[config.mk]
export PLATFORM = asap7
export DESIGN_NAME = c2h_pattern_gen
export DESIGN_NICKNAME = d
export VERILOG_FILES = /design/src/rtl/c2h_stream_checker_pkg.sv /design/src/rtl/c2h_stream_checker_pattern_gen.sv
export SDC_FILE = /design/constraint.sdc
export NUM_CORES = 1
export LEC_CHECK = 0
export BUFFER_PORTS_ARGS = -buffer_cell BUFx4_ASAP7_75t_R
export CORE_MARGIN = 1.2
export CORE_UTILIZATION = 25
export CORNER = BC
export DETAILED_ROUTE_END_ITERATION = 8
export PLACE_DENSITY_LB_ADDON = 0.3
export RECOVER_POWER = 50
export SYNTH_ARGS = -nofsm -noshare
export SYNTH_HDL_FRONTEND = slang
export SYNTH_SLANG_ARGS = --single-unit
[constraint.sdc]
# times in ps, capacitances in fF
create_clock -name vclk -period 1070
set_clock_uncertainty 20 [all_clocks]
set_input_delay 53.5 -clock vclk [all_inputs]
set_output_delay 53.5 -clock vclk [all_outputs]
set_load 2 [all_outputs]
[src/rtl/c2h_stream_checker_pkg.sv]
// Shared definitions for the C2H stream checker: FSM encoding and pattern word width.
package c2h_stream_checker_pkg;
  localparam int WORD_W = 32;

  typedef enum logic [1:0] {
    ST_IDLE = 2'd0,
    ST_RUN  = 2'd1,
    ST_DONE = 2'd2
  } state_t;
endpackage

[src/rtl/c2h_stream_checker_pattern_gen.sv]
// Expected-beat generator: word i of the beat is (seed + beat index + i) mod 2^32.
module c2h_pattern_gen
  import c2h_stream_checker_pkg::*;
#(
  parameter int DATA_WIDTH = 512,
  parameter int LEN_WIDTH  = 16
) (
  input  logic [31:0]           seed,
  input  logic [LEN_WIDTH-1:0]  idx,
  output logic [DATA_WIDTH-1:0] pattern
);
  localparam int NUM_WORDS = DATA_WIDTH / WORD_W;

  logic [31:0] base;

  always_comb begin
    base    = seed + 32'(idx);
    pattern = '0;
    for (int i = 0; i < NUM_WORDS; i++) begin
      pattern[i*WORD_W +: WORD_W] = base + 32'(i);
    end
  end
endmodule

# [After elaboration in Yosys (flattened, before gate mapping)]
# Index checks and enable logic that the tools add are counted.
# W data, S select, Z words.
[word_totals] ff_bits=0 output_inout_bits=512 wordCells=16
[classes] n_addsub=16
[op_table] operator="$add A32 B4 Y32 const B" n=8
[op_table] operator="$add A32 B3 Y32 const B" n=4
[op_table] operator="$add A32 B2 Y32 const B" n=2
[op_table] operator="$add A32 B1 Y32 const B" n=1
[op_table] operator="$add A32 B16 Y32" n=1

# [Longest topological paths before layout]
# Gate-level depths: netlist (run 1).
[logic_depth] ltp_word=2 mapped_depth=16 depth_no_buf=13

# [Worst setup path after synthesis (run 1)]
# Ideal clock, no wire load.
[synth_path] path_type="input port to output port" from="in idx[0]" to="out pattern[443]" arrival_ps=479.8 t_required_ps=996.5 path_slack_ps=516.7 cell_stages=13 path_cell_list="AND2x2 > FAx1 > INVx1 > AND2x2 > OR2x2 > OR2x2 > AND3x1 > BUFx3 > AND5x2 > AND2x2 > AND5x1 > AND2x2 > XNOR2x2"
[synth_via] elab_chain_len=2
[synth_rtl] element="from (decl)" line="c2h_stream_checker_pattern_gen.sv:9" text="input logic [LEN_WIDTH-1:0] idx,"
[synth_rtl] element="$add A32 B16 Y32" line="c2h_stream_checker_pattern_gen.sv:17" text="base = seed + 32'(idx);"
[synth_rtl] element="named net pattern[1]" line="c2h_stream_checker_pattern_gen.sv:10" text="output logic [DATA_WIDTH-1:0] pattern"
[synth_rtl] element="$add A32 B4 Y32" line="c2h_stream_checker_pattern_gen.sv:20" text="pattern[i*WORD_W +: WORD_W] = base + 32'(i);"
[synth_rtl] element="to (decl)" line="c2h_stream_checker_pattern_gen.sv:10"
# The timed path passes the listed nets, and every way through them passes these cells.

# [Worst setup path after layout (run 1)]
[layout_path] from="in idx[0]" to="out pattern[447]"
[layout_via] elab_chain_len=2
[layout_rtl] element="$add A32 B16 Y32" line="c2h_stream_checker_pattern_gen.sv:17"
[layout_rtl] element="$add A32 B4 Y32" line="c2h_stream_checker_pattern_gen.sv:20"
# No other way between the ends.

==> results of run 1 <==
[report_power, final]
group	leakage (nW)	internal, mW	switching (mW)
Sequential	0	0	0
Clock	0	0	0
Combinational	163	0.321	0.273
[area by class of cell]
cell class	instances	share of cell area, %
inverters	55	1.17
multi-input cells	1183	68.4
well taps	184	2.59
repair buffers	567	27.8
[cells by family after synthesis]
group | count (synthesis) | share of synthesized area (%)
AO/OA/AOI/OAI | 182 | 13.9
XOR/XNOR | 378 | 38.9
adder cells (fa/ha/maj) | 12 | 1.05
buffers and inverters | 202 | 9.27
AND/OR/NAND/NOR | 611 | 36.8
[per-stage QoR]
step / hold slack (ps) / utilization (%) / instances / area (sq um)
4_1_cts: 160 / 33.5 / 1989 / 208
5_1_grt: 165 / 33.5 / 1989 / 207
2_1_floorplan: 108 / - / 1385 / 157
3_3_place_gp: 159 / 33.5 / 1989 / 208
6_report: 161 / 33.5 / 1989 / 207
3_5_place_dp: 160 / 33.5 / 1989 / 208
[metal layers]
metal / track usage (%) / vias up / routed length (um)
M5: 3.00 / 0 / 387
M6: 0 / 0 / 0
M3: 23.2 / 1227 / 3590
M1: - / 5383 / -
M4: 4.90 / 323 / 881
M7: 0 / - / 0
M2: 27.1 / 8757 / 3150
[layout by cell type (no fill, tap or decap), drive strengths merged, types with 4 or more instances in the layout]
| cell type | count |
|---|---|
| OA211 | 14 |
| XNOR2 | 279 |
| NAND2 | 60 |
| AO31 | 5 |
| AO221 | 4 |
| AOI211 | 6 |
| OR4 | 7 |
| NOR2 | 45 |
| AND3 | 173 |
| INV | 55 |
| AO21 | 29 |
| AND2 | 202 |
| AOI22 | 4 |
| XOR2 | 99 |
| NAND3 | 12 |
| OR2 | 23 |
| OR3 | 12 |
| AND5 | 15 |
| AND4 | 54 |
| OAI21 | 11 |
| MAJ | 11 |
| OA21 | 49 |
| NOR3 | 6 |
| AOI21 | 43 |
| BUF | 567 |
[critical path, delay by kind of cell]
kind / cells / cell delay [ps]
xor+xnor: 3 / 91
fa+ha+maj: 1 / 32
buf+inv: 3 / 120
simple gates: 8 / 292
[final timing paths]
check	cells after the start	slack, ps	start	end
worst min-delay path	3	161	idx[2]	pattern[130]
worst max-delay path	15	383	idx[0]	pattern[447]
==> results.md, run 1 <==
- Critical path startpoint category: primary input
- Initial Utilization: 25.3%
- Final worst-path cycle share: between 60% and 70%
- Dpl ws: between 300 and 400 ps
- Avg Vias per Cell: 7.89
- Synth area leader: XNOR2x2
- Ant diodes: 0
- Post-layout min period: between 600 and 700 ps
- Synthesized area: 157 sq um
- Yosys warns: 1
- Fraction of layout cells with a size suffix above 1: around 69%
- Total DRC errors in the routed layout: 0
- Pins Over Slew Limit: 0
- First-pass GRT wire length: around 11000 um
- Outcome: finished clean
- Largest net degree at the start of global routing: 43
- Worst stage delay on the critical path: roughly 82 ps
- Layout area overhead: 32.4%
- Die Height: around 27 um
- Multi-input logic area: about 140 sq um
- Vias in the first global route: 13600
- Area contributors post-synth: XNOR2x2 (26%), AND2x2 (11%), XOR2x2 (9.9%), AND3x1 (9.7%), BUFx2 (5.3%)
- Postcts setup bufs: 0
- Least-Margin Pin Slew: ~240 ps
- WL final: roughly 8000 um
- FMAX: ~1500 MHz
- RSZ-0062 raised after global routing: false
- Mapped Nets: approximately 1400
- Cells along the critical path: BUFx4 > AND2x2 > FAx1 > XNOR2x2 > XNOR2x2 > INVx1 > OR2x2 > OR2x2 > AND3x1 > AND5x2 > AND2x2 > AND5x1 > AND3x1 > XNOR2x2 > BUFx4
- NumNets Final: around 1900
- CP required: between 900 and 1000 ps
- Worst Path Max Fanout: 24
- Final Worst Setup Slack: 383 ps
- FFs & Latches: 0
- DRT Pass-1 Iters: 4
- GRT Total Usage: 12.0%
- Mean Syn Cell Area: 0.113 sq um
- Total number of vias: 15700
- Slowest CP cell: INVx1
- Die area: ~750 sq um
- Synth top area share: 26.1%
- CLK BUF: 0
- Unique masters post-synth: 44
- Synth Instances: ~1400
- Die W: between 20 and 30 um
- I/O Pins: 560
- Commonest cells post-synth: XNOR2x2 (255), AND2x2 (198), AND3x1 (173)
- Leak: 163 nW
- Max Cap Viol: 0
- Total gr overflow: 0
- Worst EP arrival: about 600 ps
- Pwr Total: roughly 0.6 mW
- Final setup violation count: 0
- CTS Hold Bufs: 0
- Post-synthesis sequential area ratio: 0%
- Fillers: just over 3000
- Reg area: 0 sq um
- Setup TNS: 0 ps
- CP Capture Type: output pin
- HP Class: primary input to output pin
- Gpl congestion: slightly above 0.6
- Top-count cell post-synth: XNOR2x2
- Wirelength per Cell: 4.03 um
- CP Class: primary input to output pin
- DP HPWL: between 6000 and 7000 um
- CP most frequent cell: XNOR2x2
- Post-CTS sizing: 0
- Slew headroom: 23.7%
- Maximum vdd drop: roughly 0.00065 V
- Core area: around 620 sq um
- Detail Route Antenna Nets: 0
- Pwr dens: roughly 2900 nW/um^2
- Final hold violation count: 0
- Site row count: between 90 and 100
- DRT iter0 DRCs: between 200 and 300
- Port Buf Inserts: 560
Note: power is estimated with default switching activity, not from simulation.
==> inputs of run 2 (changes only) <==
==> constraint.sdc (replaced) <==
# times in ps, capacitances in fF
create_clock -name vclk -period 605
set_clock_uncertainty 20 [all_clocks]
set_input_delay 30.25 -clock vclk [all_inputs]
set_output_delay 30.25 -clock vclk [all_outputs]
set_load 2 [all_outputs]
==> run 2 against run 1 <==
- sequential cell count did not move
- routed wire length grew 0.81%
- highest routed layer unchanged
- count of clock-buffer cells in the layout unchanged
- global-route usage is 0.14 points higher
- via count is 1.3% higher
- critical path type unchanged
- non-clock buffer count grew 26
- total power rose by 77%
==> results.md, run 2 (synthesis gave the netlist of run 1 again) <==
- Worst setup path start: seed[3]
- Avg Vias per Cell: 7.89 (about the same)
- Critical path startpoint category: primary input
- Fraction of layout cells with a size suffix above 1: 69.1% (+0.39 points)
- HP Class: primary input to output pin
- Cell Int Power: 0.565 mW (+76%)
- Outcome: finished clean
- Global route hottest layer: M2
- Initial Utilization: 25.3% (unchanged)
- FFs & Latches: 0 (unchanged)
- Reg power frac: 0% (unchanged)
- Post-CTS sizing: 0 (unchanged)
- M2 Usage GRT: 27.0% (-0.19 points)
- Port Buf Inserts: 560 (unchanged)
- CP required: 555 ps (-442 ps)
- Maximum vdd drop: 0.00122 V (+87%)
- Die area: 752 sq um (unchanged)
- Die W: 27.4 um (unchanged)
- First-pass GRT wire length: 10800 um (+1.0%)
- Net switching power: 0.485 mW (+77%)
- Final setup violation count: 0 (unchanged)
- DRT iter0 DRCs: 279 (+12%)
- Vias in the first global route: 13700 (+0.87%)
- Least-Margin Pin Slew: 168 ps (-76.0 ps)
- DRT Pass-1 Iters: 4 (unchanged)
- Part of the power in combinational logic: 100.0% (about the same)
- Max Cap Viol: 0 (unchanged)
- Leak: 165 nW (+0.94%)
- Post-DP Area: 210 sq um (+1.1%)
- NumNets Final: 1882 (+1.4%)
- Sw Share: 46.2% (+0.20 points)
- Gpl congestion: 0.617 (+0.46%)
- CLK BUF: 0 (unchanged)
- Pins Over Slew Limit: 0 (unchanged)
- FMAX: ~1800 MHz
- Detail Route Antenna Nets: 0 (unchanged)
- Worst EP arrival: 505 ps (-109 ps)
- Wirelength per Cell: 4.01 um (-0.49%)
- GRT Total Usage: 12.1% (+0.14 points)
- DP HPWL: 6640 um (+2.3%)
- Min-delay src: idx[1]
- Worst Path Max Fanout: 28 (+17%)
- Site row count: 92 (unchanged)
- M4 Track Usage GR: 5.38% (+0.48 points)
- Core area: 620 sq um (unchanged)
- Slew headroom: 47.4% (+24 points)
- Die Height: 27.4 um (unchanged)
- CTS Hold Bufs: 0 (unchanged)
- Total DRC errors in the routed layout: 0 (unchanged)
- Reg area: 0 sq um (unchanged)
- Layout area overhead: 33.6%
- RSZ-0062 raised after global routing: false
- CP Class: primary input to output pin
- Largest net degree at the start of global routing: 34 (-21%)
- Clock power share: 0% (unchanged)
- Final hold violation count: 0 (unchanged)
- Commonest non-fill, non-tap cells in the layout: BUFx4 (560), XNOR2x2 (255), AND2x2 (200), AND3x1 (173), XOR2x2 (97)
- Final worst-path cycle share: between 90% and 100%
- Setup TNS: 0 ps (unchanged)
- Pwr dens: 5020 nW/um^2 (+75%)
- Ant diodes: 0 (unchanged)
- WL final: 8070 um (+0.81%)
- Postcts setup bufs: 0 (unchanged)
- Fin area: 209 sq um (+0.90%)
- Total gr overflow: 0 (unchanged)
- CP Capture Type: output pin
- GRT M3 Usage: 23.7% (+0.50 points)
- Post-layout min period: ~560 ps
- Most common cell after layout, fill and taps aside: BUFx4
- Total number of vias: 15900 (+1.3%)
- I/O Pins: 560 (unchanged)
-- run 2: area by class of cell --
cell class	count	area [sq um]
Fill cell	3174	410
Multi-Input combinational cell	1183	142
Timing Repair Buffer	593	59.7
Tap cell	184	5.37
Inverter	55	2.43
-- run 2: final timing paths --
check | slack, ps | depth (start not counted) | end
min | 112 | 4 | pattern[193]
max | 50 | 13 | pattern[92]
-- run 2: through the flow --
stage               cells  hold WS (ps)  setup slack [ps]  utilization, %  power (mW)
floorplan            1385          61.8              98.2               -       0.621
CTS                  2015           106              70.2            33.9        1.06
finish               2015           112              50.0            33.8        1.05
global placement     2015           106              76.1            33.9        1.06
global route         2015           115              40.3            33.8        1.09
detailed placement   2015           106              72.2            33.9        1.06
-- run 2: layer usage --
metal,wire length (um),vias up
M7,0,-
M6,0,0
M5,380,0
M4,933,334
M3,3670,1230
M2,3090,8881
M1,-,5447
-- run 2: power groups by stage --
stage	Sequential, mW	Clock [mW]	Combinational [mW]
floorplan	0	0	0.621
global placement	0	0	1.06
detailed placement	0	0	1.06
CTS	0	0	1.06
global route	0	0	1.09
finish	0	0	1.05
-- run 2: critical path, stage by stage --
cell and delay, ps:
BUFx4 20, XOR2x2 33, AND2x4 18, AO221x1 33
AOI211x1 21, OR4x1 31, XOR2x2 34, INVx1 53
AND3x1 40, AND3x1 79, AND3x1 39, XNOR2x2 26
BUFx4 19
